--- config.mk ---
export PLATFORM = asap7
export DESIGN_NAME = uart_transmitter_flat
export DESIGN_NICKNAME = d
export VERILOG_FILES = /design/src/rtl/uart_pkg.sv /design/src/rtl/uart_transmitter_if.sv /design/src/rtl/tx_bit_timer.sv /design/src/rtl/uart_transmitter.sv /design/src/flat_wrapper.sv
export SDC_FILE = /design/constraint.sdc
export NUM_CORES = 1
export LEC_CHECK = 0
export BUFFER_PORTS_ARGS = -buffer_cell BUFx2_ASAP7_75t_R
export CAP_MARGIN = 5
export CORE_ASPECT_RATIO = 0.9
export CORE_UTILIZATION = 45
export CORNER = BC
export DETAILED_ROUTE_END_ITERATION = 10
export PLACE_DENSITY = 0.7
export RECOVER_POWER = 25
export SYNTH_ARGS = -nofsm -noshare
export SYNTH_HDL_FRONTEND = slang
export SYNTH_SLANG_ARGS = --single-unit
--- constraint.sdc ---
# times in ps, capacitances in fF
create_clock -name clk -period 450 [get_ports clk]
set_clock_uncertainty 5 [all_clocks]
set_input_delay 45 -clock clk [delete_from_list [all_inputs] [get_ports clk]]
set_output_delay 45 -clock clk [all_outputs]
set_load 2 [all_outputs]
--- src/rtl/uart_pkg.sv ---
// rtl/uart_pkg.sv - shared UART types and constants for the transmit and receive paths
package uart_pkg;

  typedef enum logic [1:0] {
    IDLE  = 2'd0,
    START = 2'd1,
    DATA  = 2'd2,
    STOP  = 2'd3
  } tx_state_t;

  localparam int   UART_DATA_BITS            = 8;
  localparam int   UART_DEFAULT_CLKS_PER_BIT = 10;
  localparam logic UART_IDLE_LEVEL           = 1'b1;

endpackage

--- src/rtl/uart_transmitter_if.sv ---
// rtl/uart_transmitter_if.sv - byte handshake between the producer and the UART transmitter
interface uart_transmitter_if;
  import uart_pkg::*;

  logic [UART_DATA_BITS-1:0] tx_data;
  logic                      tx_start;
  logic                      tx_ready;
  logic                      tx_busy;
  logic                      tx_done;

  modport master (
    output tx_data,
    output tx_start,
    input  tx_ready,
    input  tx_busy,
    input  tx_done
  );

  modport slave (
    input  tx_data,
    input  tx_start,
    output tx_ready,
    output tx_busy,
    output tx_done
  );

endinterface

--- src/rtl/tx_bit_timer.sv ---
// rtl/tx_bit_timer.sv - bit-period counter, ticks on the last clock of each bit
module tx_bit_timer #(
  parameter  int CLKS_PER_BIT = 10,
  localparam int CW           = (CLKS_PER_BIT > 1) ? $clog2(CLKS_PER_BIT) : 1
) (
  input  logic          clk,
  input  logic          rst,
  input  logic          enable,
  input  logic          clear,
  output logic [CW-1:0] count,
  output logic          bit_tick
);

  localparam logic [CW-1:0] LAST = CW'(CLKS_PER_BIT - 1);

  logic [CW-1:0] count_q, count_d;

  always_comb begin
    count_d = count_q;
    if (clear) begin
      count_d = '0;
    end else if (enable) begin
      count_d = (count_q == LAST) ? '0 : count_q + 1'b1;
    end
  end

  always_ff @(posedge clk) begin
    if (rst) begin
      count_q <= '0;
    end else begin
      count_q <= count_d;
    end
  end

  assign count    = count_q;
  assign bit_tick = enable && (count_q == LAST);

endmodule

--- src/rtl/uart_transmitter.sv ---
// rtl/uart_transmitter.sv - 8N1 UART transmitter: FSM, shift register and bit index
module uart_transmitter
  import uart_pkg::*;
#(
  parameter int CLKS_PER_BIT = UART_DEFAULT_CLKS_PER_BIT,
  parameter int DATA_BITS    = UART_DATA_BITS
) (
  input  logic                clk,
  input  logic                rst,
  uart_transmitter_if.slave   tx,
  output logic                serial_out
);

  localparam int         CW       = (CLKS_PER_BIT > 1) ? $clog2(CLKS_PER_BIT) : 1;
  localparam logic [2:0] LAST_IDX = 3'(DATA_BITS - 1);

  tx_state_t            state_q, state_d;
  logic [DATA_BITS-1:0] shift_q, shift_d;
  logic [2:0]           bit_idx_q, bit_idx_d;
  logic                 serial_q, serial_d;
  logic                 done_q, done_d;
  logic                 timer_clear;
  logic                 bit_tick;
  logic [CW-1:0]        bit_count;

  tx_bit_timer #(.CLKS_PER_BIT(CLKS_PER_BIT)) u_timer (
    .clk      (clk),
    .rst      (rst),
    .enable   (state_q != IDLE),
    .clear    (timer_clear),
    .count    (bit_count),
    .bit_tick (bit_tick)
  );

  // serial_d is the level for the cycle after this edge, so the line is registered.
  always_comb begin
    state_d     = state_q;
    shift_d     = shift_q;
    bit_idx_d   = bit_idx_q;
    serial_d    = serial_q;
    done_d      = 1'b0;
    timer_clear = 1'b0;
    case (state_q)
      IDLE: begin
        serial_d = UART_IDLE_LEVEL;
        if (tx.tx_start) begin
          shift_d     = tx.tx_data;
          timer_clear = 1'b1;
          state_d     = START;
          serial_d    = 1'b0;
        end
      end
      START: begin
        if (bit_tick) begin
          state_d   = DATA;
          bit_idx_d = '0;
          serial_d  = shift_q[0];
        end
      end
      DATA: begin
        if (bit_tick) begin
          if (bit_idx_q == LAST_IDX) begin
            state_d  = STOP;
            serial_d = UART_IDLE_LEVEL;
          end else begin
            shift_d   = shift_q >> 1;
            bit_idx_d = bit_idx_q + 3'd1;
            serial_d  = shift_q[1];
          end
        end
      end
      STOP: begin
        if (bit_tick) begin
          state_d = IDLE;
          done_d  = 1'b1;
        end
      end
      default: state_d = IDLE;
    endcase
  end

  always_ff @(posedge clk) begin
    if (rst) begin
      state_q   <= IDLE;
      shift_q   <= '0;
      bit_idx_q <= '0;
      serial_q  <= UART_IDLE_LEVEL;
      done_q    <= 1'b0;
    end else begin
      state_q   <= state_d;
      shift_q   <= shift_d;
      bit_idx_q <= bit_idx_d;
      serial_q  <= serial_d;
      done_q    <= done_d;
    end
  end

  always_ff @(posedge clk) begin
    if (!rst && state_q == IDLE) begin
      assert (bit_count == '0);
    end
  end

  assign serial_out  = serial_q;
  assign tx.tx_ready = (state_q == IDLE);
  assign tx.tx_busy  = (state_q != IDLE);
  assign tx.tx_done  = done_q;

endmodule

--- src/flat_wrapper.sv ---
// flat-port wrapper written by rule: the top's interface ports become plain ports
module uart_transmitter_flat import uart_pkg::*;
#(
  parameter int CLKS_PER_BIT = UART_DEFAULT_CLKS_PER_BIT,
  parameter int DATA_BITS    = UART_DATA_BITS
)
  (clk, rst, serial_out, tx_tx_data, tx_tx_start, tx_tx_ready, tx_tx_busy, tx_tx_done);
  uart_transmitter_if tx_i ();
  input  logic clk;
  input  logic rst;
  output logic serial_out;
  input wire logic [$bits(tx_i.tx_data)-1:0] tx_tx_data;
  input wire logic [$bits(tx_i.tx_start)-1:0] tx_tx_start;
  output wire logic [$bits(tx_i.tx_ready)-1:0] tx_tx_ready;
  output wire logic [$bits(tx_i.tx_busy)-1:0] tx_tx_busy;
  output wire logic [$bits(tx_i.tx_done)-1:0] tx_tx_done;
  assign tx_i.tx_data = tx_tx_data;
  assign tx_i.tx_start = tx_tx_start;
  assign tx_tx_ready = tx_i.tx_ready;
  assign tx_tx_busy = tx_i.tx_busy;
  assign tx_tx_done = tx_i.tx_done;
  uart_transmitter #(.CLKS_PER_BIT(CLKS_PER_BIT), .DATA_BITS(DATA_BITS)) u_core (.clk(clk), .rst(rst), .tx(tx_i), .serial_out(serial_out));
endmodule
# Word-level counts from Yosys, hierarchy flattened
# Index checks and enable logic that the tools add are counted.
# word_totals
input_bits,11
output_inout_bits,4
register_bits,19
# op_classes
muxes,23
reduce_logical,12
n_eq_ne,11
bitwise,1
n_addsub,2
# ops
cell,n
8-bit two-way mux,3
8-bit case mux with 2 select lines,1
2-bit two-way mux,5
3-bit two-way mux,3
"2-bit by 1-bit inequality test with 1-bit output, second input constant",4
2-bit case mux with 4 select lines,1
4-bit AND reduction,2
1-bit two-way mux,7
3-bit case mux with 2 select lines,1
2-bit nonzero test,3
5-bit AND reduction,1
"4-bit by 1-bit adder with 4-bit output, second input constant",1
"2-bit == test, second input constant",2
"4-bit == test, second input constant",1
4-bit two-way mux,1
"2-bit inequality test, second input constant",2
2-bit OR reduction,2
"3-bit by 1-bit adder with 3-bit output, second input constant",1
"3-bit == test, second input constant",1
1-bit case mux with 3 select lines,1
3-bit AND reduction,1
3-bit nonzero test,1
"2-bit by 1-bit == test with 1-bit output, second input constant",1
2-bit logical NOT,1
2 further kinds,2

# Depth between registers and ports, before layout
# Gate-level depths: netlist of run 1.
# logic_depth
depth_word,4
mapped_depth,5
ltp_nobuf,4

# Modules after synthesis
# From an unflattened synthesis of run 1, not the netlist that was laid out.
# unflattened
hier_cells,136
hier_area_um2,17.219
# modules_own_cells
module,seq_area_each_um2,n_inst,cells_each,area_per_inst_um2
uart_transmitter,4.374,1,109,13.851
tx_bit_timer,1.166,1,27,3.368

# Least setup slack after synthesis of run 1
# Ideal clock, no wire load.
# synth_path
path_type,register to register
start,reg u_core.state_q[0]
end,"reg u_core.u_timer.count_q[3], in the netlist u_core.u_timer.count[3]"
stages_incl_launch_ff,6
synth_period_minus_slack_ps,164.3
arrival_ps,144.0
setup_slack_ps,285.7
cell_sequence,DFFHQNx1 -> BUFx6f -> AO21x1 -> OR3x1 -> XNOR2x2 -> AND3x1
# synth_via
elab_chain_cells,3
elab_cells_between_ends,4
cone_classes,mux (1); reduce/logical (3)
# synth_rtl
element,line,rtl
start: declaration,uart_transmitter.sv:17,"tx_state_t state_q, state_d;"
start signal: assignment,uart_transmitter.sv:90,state_q <= state_d;
2-bit logical NOT,uart_transmitter.sv:43,case (state_q)
1-bit two-way mux,uart_transmitter.sv:43,
2-bit OR reduction (no line),-,
end signal: assignment,tx_bit_timer.sv:31,count_q <= count_d;
end: declaration,tx_bit_timer.sv:16,"logic [CW-1:0] count_q, count_d;"
# Parallel ways exist; a longest one is shown, timed or not.
# A chain may end at the register's enable or synchronous reset.

# Final worst setup path of run 1
# layout_path
start,reg u_core.state_q[0]
end,out tx_tx_ready
# layout_via
elab_chain_cells,1
# layout_rtl
element,line,rtl
2-bit logical NOT,uart_transmitter.sv:105,assign tx.tx_ready = (state_q == IDLE);
end: declaration,flat_wrapper.sv:14,output wire logic [$bits(tx_i.tx_ready)-1:0] tx_tx_ready;
# Every way passes these cells.

==> impl_results.md, run 1 <==
- R2R cell count: 4
- Final setup viols: 0
- DR WL M3: 143 µm
- I/O Pins: 15
- CP Depth: 3
- WP data required: 400 ps
- M4 WL: 36 µm
- FF+latch count, synth: 19
- Buf/Inv on CP: 2
- Worst R2R End: u_core.shift_q[1]
- Pwr Total: 0.1240 mW
- Min-Delay Path Class: in2reg
- CP Capture Type: output pin
- First-pass detailed-route iteration total: 3
- Port Buffers: 14
- Hold-fix buffer count after cts: 0
- Crit path launch type: flip-flop
- FFs w/ async S/R, synth: 0%
- Period utilization: 54.67%
- Setup bufs post-CTS: 0
- P per Cell Area: 6738 mW/mm²
- Rel. slew slack: 64.32%
- Residual DRC: 0
- Layout cell share with drive strength beyond 1: 30.56%
- DRT Wirelength: 317 µm
- Die height: 7.808 µm
- Fmax: 4065 MHz
- ANT cells: 0
- Initial drt markers: 33
- Post-synthesis cell count: 136
- Unique masters post-synth: 30
- Fin nets: 156
- Avg Inst Size Synth: 0.1240 µm²
- Maxcap violations: 0
- CTS buffer count: 3
- GRT Resource Usage Total: 6.463%
- First-pass GRT wire length: 532 µm
- CTS H-tree depth: 1
- DIE AREA: 66.00 µm²
- Avg WL per Cell: 1.704 µm
- Lkg Pwr: 10.06 nW
- Worst r2r src: u_core.state_q[0]
- Slowest-stage cell, CP: DFFHQNx1
- Starting Density: 46.30%
- Vias in the first global route: 1238
- DP Area: 18.12 µm²
- Worst Setup SP: u_core.state_q[0]
- Row Count: 21
- CP peak stage delay: 83 ps
- YS warnings: 1
- Die Span X: 8.453 µm
- # resized after CTS: 0
- R2R setup slack: 239 ps
- Status: complete, no violations
- Worst-path clk slew: 25 ps
- M2 Wirelength: 126 µm
- Most common cell after layout, fill and taps aside: DFFHQNx1
- Setup TNS: 0 ps
- Worst Setup EP: tx_tx_ready
- Hpwl dp: 222.7 µm
- DR vias/cell: 6.876
- CP cell instances: NAND2x2 -> INVx6 -> BUFx2
- Routed Antenna Nets: 0
- Tmin final: 246.0 ps
- Non-Filler Cell Area, Final: 18.40 µm²
- RSZ-0062 raised after global routing: no
- Largest net degree at the start of global routing: 21
- # clock sinks: 19
- Hold Vio Cnt, Final: 0
- Synth-to-layout area growth: 9.076%
- Worst-skew pair later-pin latency: 35 ps
- TritonCTS clock tree: built
- Synthesized cell area: 16.87 µm²
- Critical Path Fanout Max: 20
- Critical Path AT: 196 ps
- Gr ovfl total: 0
- Max-slew violation count: 0
- Worst VDD drop: 0.001452 V
- Clk root buf: BUFx2
- Register area share after synthesis: 32.84%
- Measured slew at the worst slew-check pin: 114.2 ps
- Max Root-Sink Buffers: 2
- Critical path class: reg2out
- Vias: 1279
- Family with the most delay on the worst path: flip-flops
- Routability cong.: 0.5021
- CORE AREA: 36.44 µm²
- Syn_nets: 147
- Primary FF master, synth: DFFHQNx1
- Commonest cells after routing, fill and taps aside: 19 x DFFHQNx1, 18 x BUFx2, 17 x INVx1
==> stage by stage <==
step	cells	utilization, %	hold WS (ps)	setup slack (ps)
finish	186	50.50	15.40	204.0
global route	186	50.50	14.78	198.7
CTS	186	50.54	15.00	203.7
detailed placement	182	49.74	42.47	245.9
global placement	182	49.74	42.19	245.5
floorplan	136	-	40.92	285.7
==> cells in the mapped netlist, types with 4 or more instances <==
| library cell | n | area share, % |
|---|---|---|
| AND3x1 | 13 | 6.7 |
| OA211x2 | 9 | 6.2 |
| OR3x1 | 7 | 3.6 |
| AND4x1 | 4 | 2.4 |
| BUFx2 | 6 | 2.6 |
| DFFHQNx1 | 19 | 33 |
| INVx1 | 16 | 4.1 |
| OA21x2 | 5 | 3.0 |
| AO221x1 | 6 | 5.2 |
| AO21x1 | 14 | 7.3 |
==> kinds of logic after synthesis <==
family,Yosys count,synth area share (%)
compound gates,42,27.40
xor+xnor,2,1.901
fa+ha+maj,1,0.7779
buf+inv,30,11.75
flops,19,32.84
simple gates,42,25.32
==> per-layer routing <==
| metal | GRT usage (%) | up-vias | share of wire [%] |
|---|---|---|---|
| M5 | 2.387 | 0 | 3.2 |
| M3 | 12.09 | 76 | 45 |
| M1 | - | 509 | - |
| M4 | 2.577 | 13 | 11 |
| M7 | 0 | - | 0 |
| M2 | 14.76 | 681 | 40 |
| M6 | 0 | 0 | 0 |
==> worst reg2reg max path, stage delays in order, from the launching register on <==
cell	delay [ps]
DFFHQNx1	87
INVx1	38
OR3x1	31
OA21x2	25
OA211x2	24
==> sequential cells by signal, indices dropped and copies added, names as in the netlist <==
name,flops
u_core.shift_q,8
u_core.u_timer.count,4
u_core.bit_idx_q,3
u_core.state_q,2
u_core.serial_out,1
u_core.tx.tx_done,1
==> cell type report <==
class                   count  area (µm²)
well taps                  42       1.225
flip-flops and latches     19       5.540
repair buffers             14       1.021
clock buffers               4      0.2916
fillers                   201       18.04
inverters                  20      0.9769
multi-input cells          87       9.346
==> report_power, final <==
group          leakage, nW  switching (mW)  internal, mW
Sequential            3.07         0.00335        0.0667
Combinational         6.81          0.0100        0.0112
Clock                0.174          0.0208        0.0119
==> worst min path at each step <==
stage | to | slack [ps] | cells past startpoint | start
5_1_grt | u_core.shift_q[7] | 15 | 2 | tx_tx_data[7]
3_3_place_gp | u_core.shift_q[7] | 42 | 2 | u_core.shift_q[7]
2_1_floorplan | u_core.shift_q[7] | 41 | 2 | u_core.shift_q[7]
3_5_place_dp | u_core.shift_q[7] | 42 | 2 | u_core.shift_q[7]
6_report | u_core.shift_q[7] | 15 | 2 | tx_tx_data[7]
4_1_cts | u_core.shift_q[7] | 15 | 2 | tx_tx_data[7]
Note: power is estimated with default switching activity, not from simulation.
==> run 2: changes to the inputs <==
ABC_AREA = 1   (was default)
PLACE_DENSITY = 0.69   (was 0.7)
clock period = 250 ps   (was 450 ps; I/O delays follow)
==> run 2 against run 1 <==
  * First-iteration DRC count down 18%
  * Sequential share of layout area decreased by 4.2 points
  * Combinational power rose by 110%
  * Critical endpoint unchanged
  * Cell area increased by 16%
==> impl_results.md, run 2 <==
- TritonCTS clock tree: built (unchanged)
- Starting Density: 47.42% (was 46.30%)
- Critical path class: reg2out (unchanged)
- Clock power share: 25.7% (was 26.4%)
- # clock sinks: 19 (unchanged)
- Gr ovfl total: 0 (unchanged)
- Synthesized cell area: 19.32 µm² (was 16.87 µm²)
- Post-synth top cells: 31 x OAI21x1, 25 x INVx1, 19 x AOI21x1, 19 x DFFHQNx1, 14 x NAND2x1 (was 19 x DFFHQNx1, 16 x INVx1, 14 x AO21x1)
- Fin Hold WS: 7.617 ps (was 15.40 ps)
- FFs w/ async S/R, synth: 0% (unchanged)
- Register area share after synthesis: 28.68% (was 32.84%)
- Util after Layout: 52.58% (was 50.50%)
- Unique masters post-synth: 21 (was 30)
- Pre-CTS setup slack: 55.50 ps (was 245.9 ps)
- Port Buffers: 14 (unchanged)
- Buf/Inv on CP: 2 (unchanged)
- Worst VDD drop: 0.002664 V (was 0.001452 V)
- Tmin final: 202.4 ps
- Residual DRC: 0 (unchanged)
- CP Capture Type: output pin (unchanged)
- Setup TNS: 0 ps (unchanged)
- Synth-to-layout area growth: 10.86% (was 9.076%)
- CTS H-tree depth: 1 (unchanged)
- Family with the most delay on the worst path: flip-flops (unchanged)
- Avg WL per Cell: 1.435 µm (was 1.704 µm)
- Min-Delay Path Class: in2reg (unchanged)
- Vias in the first global route: 1266 (was 1238)
- Hold-fix buffer count after cts: 1 (was 0)
- Die height: 8.215 µm (was 7.808 µm)
- Crit path launch type: flip-flop (unchanged)
- Post-synthesis cell count: 157 (was 136)
- Comb power frac: 19.5% (was 17.1%)
- Fin nets: 182 (was 156)
- I/O Pins: 15 (unchanged)
- Worst-path clk slew: 26 ps (was 25 ps)
- DP Area: 21.05 µm² (was 18.12 µm²)
- Reg with most FFs: u_core.shift_q (unchanged)
- Hold Vio Cnt, Final: 0 (unchanged)
- Sequential share of power: 54.8% (was 56.5%)
- Synth area leader: DFFHQNx1 (unchanged)
- Routed Antenna Nets: 0 (unchanged)
- Final setup viols: 0 (unchanged)
- Layout Cells excl Fill: 214 (was 186)
- First-pass detailed-route iteration total: 3 (unchanged)
- ANT cells: 0 (unchanged)
- Pint: 0.1572 mW (was 0.08977 mW)
- CORE AREA: 40.74 µm² (was 36.44 µm²)
- WP data required: 220 ps (was 400 ps)
- Fmax: 4940 MHz
- Top-count cell post-synth: OAI21x1 (was DFFHQNx1)
- Critical Path AT: 172 ps (was 196 ps)
- DR vias/cell: 5.869 (was 6.876)
- Lkg Pwr: 11.58 nW (was 10.06 nW)
- Measured slew at the worst slew-check pin: 79.62 ps (was 114.2 ps)
- DRT Wirelength: 307 µm (was 317 µm)
- M4 WL: 22 µm (was 36 µm)
- Status: complete, no violations (unchanged)
- # resized after CTS: 0 (unchanged)
- First-pass GRT wire length: 558 µm (was 532 µm)
- Clk root buf: BUFx2 (unchanged)
- M2 Wirelength: 133 µm (was 126 µm)
- Synth top area share: 28.68% (was 32.84%)
- DIE AREA: 73.16 µm² (was 66.00 µm²)
- Routability cong.: 0.4639 (was 0.5021)
- Rel. slew slack: 75.12% (was 64.32%)
- Final WS setup: 47.59 ps (was 204.0 ps)
- Syn_nets: 168 (was 147)
- Worst-skew pair later-pin latency: 34 ps (was 35 ps)
- Pwr Total: 0.2266 mW (was 0.1240 mW)
- Commonest cells after routing, fill and taps aside: 31 x OAI21x1, 25 x INVx1, 19 x AOI21x1, 19 x BUFx2, 19 x DFFHQNx1 (was 19 x DFFHQNx1, 18 x BUFx2, 17 x INVx1)
- Largest net degree at the start of global routing: 15 (was 21)
- Inst Count DP: 209 (was 182)
- Row Count: 22 (was 21)
- DR WL M3: 141 µm (was 143 µm)
- Max Root-Sink Buffers: 2 (unchanged)
- Critical Path Fanout Max: 9 (was 20)
- GRT Resource Usage Total: 5.985% (was 6.463%)
- Initial drt markers: 27 (was 33)
- Max-slew violation count: 0 (unchanged)
- CP cell instances: NAND2x2 -> INVx1 -> BUFx2 (was NAND2x2 -> INVx6 -> BUFx2)
- RSZ-0062 raised after global routing: no (unchanged)
- CP peak stage delay: 65 ps (was 83 ps)
- Max FFs per register: 8 (unchanged)
- Slowest-stage cell, CP: DFFHQNx1 (unchanged)
- FF+latch count, synth: 19 (unchanged)
- Primary FF master, synth: DFFHQNx1 (unchanged)
- Period utilization: 80.97%
- Setup bufs post-CTS: 0 (unchanged)
- Most common cell after layout, fill and taps aside: OAI21x1 (was DFFHQNx1)
- CTS buffer count: 3 (unchanged)
- Switching Share: 30.63% (was 27.59%)
- Vias: 1256 (was 1279)
- P per Cell Area: 10580 mW/mm² (was 6738 mW/mm²)
- Maxcap violations: 0 (unchanged)
- Layout cell share with drive strength beyond 1: 19.41% (was 30.56%)
- Avg Inst Size Synth: 0.1231 µm² (was 0.1240 µm²)
- Area contributors post-synth: DFFHQNx1 29%, OAI21x1 19%, AOI21x1 11% (was DFFHQNx1 33%, AO21x1 7.3%, AND3x1 6.7%)
- Die Span X: 8.906 µm (was 8.453 µm)
- YS warnings: 1 (unchanged)
- Psw: 0.06942 mW (was 0.03420 mW)
- Hpwl dp: 246.4 µm (was 222.7 µm)
- Non-Filler Cell Area, Final: 21.42 µm² (was 18.40 µm²)
==> run 2: changes by cell type in the layout (fill, tap and decap cells not counted), moves of 3 or more <==
cell,previous run,this run
AND3x1,13,2
AND4x1,4,1
AO21x1,14,3
AO221x1,6,0
AOI21x1,3,19
INVx1,17,25
NAND2x1,3,14
NAND3x1,1,11
NOR2x1,3,9
OA211x2,9,0
OAI21x1,3,31
OR3x1,7,0
OR5x1,3,0
==> run 2: cell type report <==
class / count / area, µm²
Sequential cell: 19 / 5.540
Timing Repair Buffer: 17 / 1.268
Inverter: 27 / 1.210
Clock buffer: 4 / 0.2916
Tap cell: 44 / 1.283
Fill cell: 227 / 19.32
Multi-Input combinational cell: 103 / 11.82
==> run 2: power by group through the flow <==
stage          combinational (mW)  sequential [mW]  clock (mW)
6_report                   0.0443            0.124      0.0582
5_1_grt                    0.0468            0.125      0.0626
4_1_cts                    0.0448            0.124      0.0597
3_5_place_dp               0.0444            0.129           0
3_3_place_gp               0.0438            0.129           0
2_1_floorplan              0.0382            0.127           0
==> run 2: final timing paths <==
check,start,endpoint,slack [ps],depth (start not counted)
worst max register to register,u_core.state_q[1],u_core.shift_q[6],53,6
worst max-delay path,u_core.state_q[0],tx_tx_ready,48,3
worst min-delay path,rst,u_core.shift_q[1],8,2
worst min register to register,u_core.bit_idx_q[2],u_core.bit_idx_q[2],37,1
==> run 2: worst reg2reg max path: stages (launching register included) <==
cell and delay (ps):
DFFHQNx1 57, INVx2 17, NAND2x2 9, BUFx3 28, OAI21x1 45, NAND3x1 15
AOI21x1 11
==> run 2: metal layers <==
layer	global-route usage [%]	vias to the layer above	part of all wire, %
M1	-	536	-
M2	14.34	663	43
M3	11.01	44	46
M4	2.164	13	7.2
M5	1.829	0	2.9
M6	0	0	0
M7	0	-	0
==> run 2: logic make-up (layout without fill, tap and decap cells) <==
family	Yosys count	count (layout)	synth area share [%]
AOI/OAI and AO/OA	57	57	33.89
and+or+nand+nor	46	46	27.32
buffers and inverters	35	48	10.11
DFF	19	19	28.68
==> run 3: changes to the inputs <==
clock period = 200 ps   (was 250 ps; I/O delays follow)
==> run 3 against run 2 <==
  * Die area stayed put
  * Via count up 8.0%
  * Global-route usage about the same
  * Clock power increased by 28%
  * Worst setup slack worse by 38 ps
  * First-iteration DRC count stayed put
  * Combinational power is 29% higher
  * Sequential cell count unchanged
  * Worst hold slack got worse by 5.6 ps
  * Wire length grew 4.6%
  * Register-to-register slack worse by 38 ps
==> impl_results.md, run 3 (synthesis gave the netlist of run 2 again) <==
- Port Buffers: 14 (unchanged)
- Critical Path Fanout Max: 13 (was 9)
- CP Capture Type: output pin (unchanged)
- CP cell instances: BUFx6f -> NAND2x2 -> BUFx3 -> BUFx2 (was NAND2x2 -> INVx1 -> BUFx2)
- CP peak stage delay: 47 ps (was 65 ps)
- CP Depth: 4 (was 3)
- Layout cell share with drive strength beyond 1: 22.73% (was 19.41%)
- Setup TNS: 0 ps (unchanged)
- Max-slew violation count: 0 (unchanged)
- Row Count: 22 (unchanged)
- Residual DRC: 0 (unchanged)
- Slowest-stage cell, CP: DFFHQNx1 (unchanged)
- R2R cell count: 6 (unchanged)
- Inst Count DP: 215 (was 209)
- Max FFs per register: 8 (unchanged)
- Vias in the first global route: 1254 (was 1266)
- I/O Pins: 15 (unchanged)
- RSZ-0062 raised after global routing: no (unchanged)
- Worst Setup SP: u_core.state_q[1] (was u_core.state_q[0])
- Rel. slew slack: 77.75% (was 75.12%)
- Critical path class: reg2out (unchanged)
- Routed Antenna Nets: 0 (unchanged)
- Tmin final: 190.8 ps
- Largest net degree at the start of global routing: 14 (was 15)
- DRT Wirelength: 321 µm (was 307 µm)
- Avg WL per Cell: 1.459 µm (was 1.435 µm)
- Worst VDD drop: 0.003435 V (was 0.002664 V)
- Lkg Pwr: 12.44 nW (was 11.58 nW)
- Worst-skew pair later-pin latency: 35 ps (was 34 ps)
- CTS H-tree depth: 1 (unchanged)
- Fmax: 5242 MHz
- Hpwl dp: 249.5 µm (was 246.4 µm)
- Die height: 8.215 µm (unchanged)
- Die Span X: 8.906 µm (unchanged)
- Pre-CTS setup slack: 17.21 ps (was 55.50 ps)
- TritonCTS clock tree: built (unchanged)
- Vias: 1357 (was 1256)
- Reg with most FFs: u_core.shift_q (unchanged)
- Grt M2 use: 13.71% (was 14.34%)
- Min-Delay Path Class: in2reg (unchanged)
- Final WS setup: 9.237 ps (was 47.59 ps)
- Clk root buf: BUFx2 (unchanged)
- Layout Cells excl Fill: 220 (was 214)
- R2R setup slack: 15 ps (was 53 ps)
- Period utilization: 95.38%
- Most Crowded Layer GR: M2 (unchanged)
- Measured slew at the worst slew-check pin: 71.19 ps (was 79.62 ps)
- Worst R2R End: u_core.shift_q[7] (was u_core.shift_q[6])
- Fin nets: 188 (was 182)
- Crit path launch type: flip-flop (unchanged)
- First-pass GRT wire length: 559 µm (was 558 µm)
- Hold Vio Cnt, Final: 0 (unchanged)
- CORE AREA: 40.74 µm² (unchanged)
- First-pass detailed-route iteration total: 2 (was 3)
- Commonest cells after routing, fill and taps aside: 31 x OAI21x1, 25 x INVx1, 20 x BUFx2 (was 31 x OAI21x1, 25 x INVx1, 19 x AOI21x1, 19 x BUFx2, 19 x DFFHQNx1)
- Routability cong.: 0.4989 (was 0.4639)
- CTS buffer count: 3 (unchanged)
- Worst r2r src: u_core.state_q[1] (unchanged)
- # clock sinks: 19 (unchanged)
- DR vias/cell: 6.168 (was 5.869)
- ANT cells: 0 (unchanged)
- Buf/Inv on CP: 3 (was 2)
- Worst Setup EP: tx_tx_busy (was tx_tx_ready)
- GRT Resource Usage Total: 6.024% (was 5.985%)
- Starting Density: 47.42% (unchanged)
- M4 usage: 2.221% (was 2.164%)
- Max Root-Sink Buffers: 2 (unchanged)
- DIE AREA: 73.16 µm² (unchanged)
- Gr ovfl total: 0 (unchanged)
- Most common cell after layout, fill and taps aside: OAI21x1 (unchanged)
- Pwr Total: 0.2866 mW (was 0.2266 mW)
- Final setup viols: 0 (unchanged)
- P per Cell Area: 13030 mW/mm² (was 10580 mW/mm²)
- Critical Path AT: 166 ps (was 172 ps)
- GR Util M3: 11.97% (was 11.01%)
- Initial drt markers: 27 (unchanged)
- WP data required: 175 ps (was 220 ps)
- Status: complete, no violations (unchanged)
- Worst-path clk slew: 26 ps (about the same)
- Setup bufs post-CTS: 0 (unchanged)
- Synth-to-layout area growth: 13.88% (was 10.86%)
- Family with the most delay on the worst path: buffers and inverters (was flip-flops)
- Maxcap violations: 0 (unchanged)
==> run 3: cell count changes in the layout (fill, tap and decap cells not counted) <==
cell / delta
DFFHQNx1: -1
BUFx2: +1
BUFx3: +4
BUFx6f: +1
DFFHQNx2: +1
==> run 3: metrics by stage <==
stage / hold WS, ps / instance area (µm²) / utilization, %
after floorplan: 20.01 / 19.32 / -
after global placement: 33.17 / 21.64 / 53.11
after detailed placement: 33.45 / 21.64 / 53.11
after CTS: 3.238 / 22.00 / 54.01
after global routing: 3.090 / 22.00 / 54.01
final: 1.977 / 22.00 / 54.01
==> run 3: worst reg2reg max path, stage by stage, from the launching register on <==
cell	delay, ps
DFFHQNx1	47
BUFx6f	24
NAND2x2	20
NOR2x2	16
AOI21x1	36
OAI21x1	14
AOI21x1	10
==> run 3: timing repair <==
action	in CTS	in global routing
setup endpoints to repair	0	1
resized for setup	0	1
endpoints found under the hold margin	1	0
hold buffers	1	0
==> run 3: layout make-up <==
class / count / area [µm²]
Clock buffer: 4 / 0.2916
Fill cell: 237 / 18.74
Inverter: 27 / 1.210
Multi-Input combinational cell: 103 / 11.82
Sequential cell: 19 / 5.555
Tap cell: 44 / 1.283
Timing Repair Buffer: 23 / 1.837
==> run 3: power breakdown <==
group | switching [mW] | internal [mW]
clock | 0.0475 | 0.0268
sequential | 0.00591 | 0.149
combinational | 0.0353 | 0.0220
total | 0.0886 | 0.198
==> run 3: worst min path at each step <==
stage,slack [ps],startpoint,endpoint,cells after the start
finish,2,rst,u_core.bit_idx_q[1],2
global route,3,rst,u_core.bit_idx_q[1],2
CTS,3,rst,u_core.bit_idx_q[1],2
detailed placement,33,tx_tx_data[7],u_core.shift_q[7],3
global placement,33,tx_tx_data[7],u_core.shift_q[7],3
floorplan,20,tx_tx_data[7],u_core.shift_q[7],2
==> run 3: metal layers <==
layer / vias up / routed length [µm]
M5: 0 / 6
M6: 0 / 0
M1: 548 / -
M3: 38 / 160
M2: 759 / 135
M7: - / 0
M4: 12 / 18
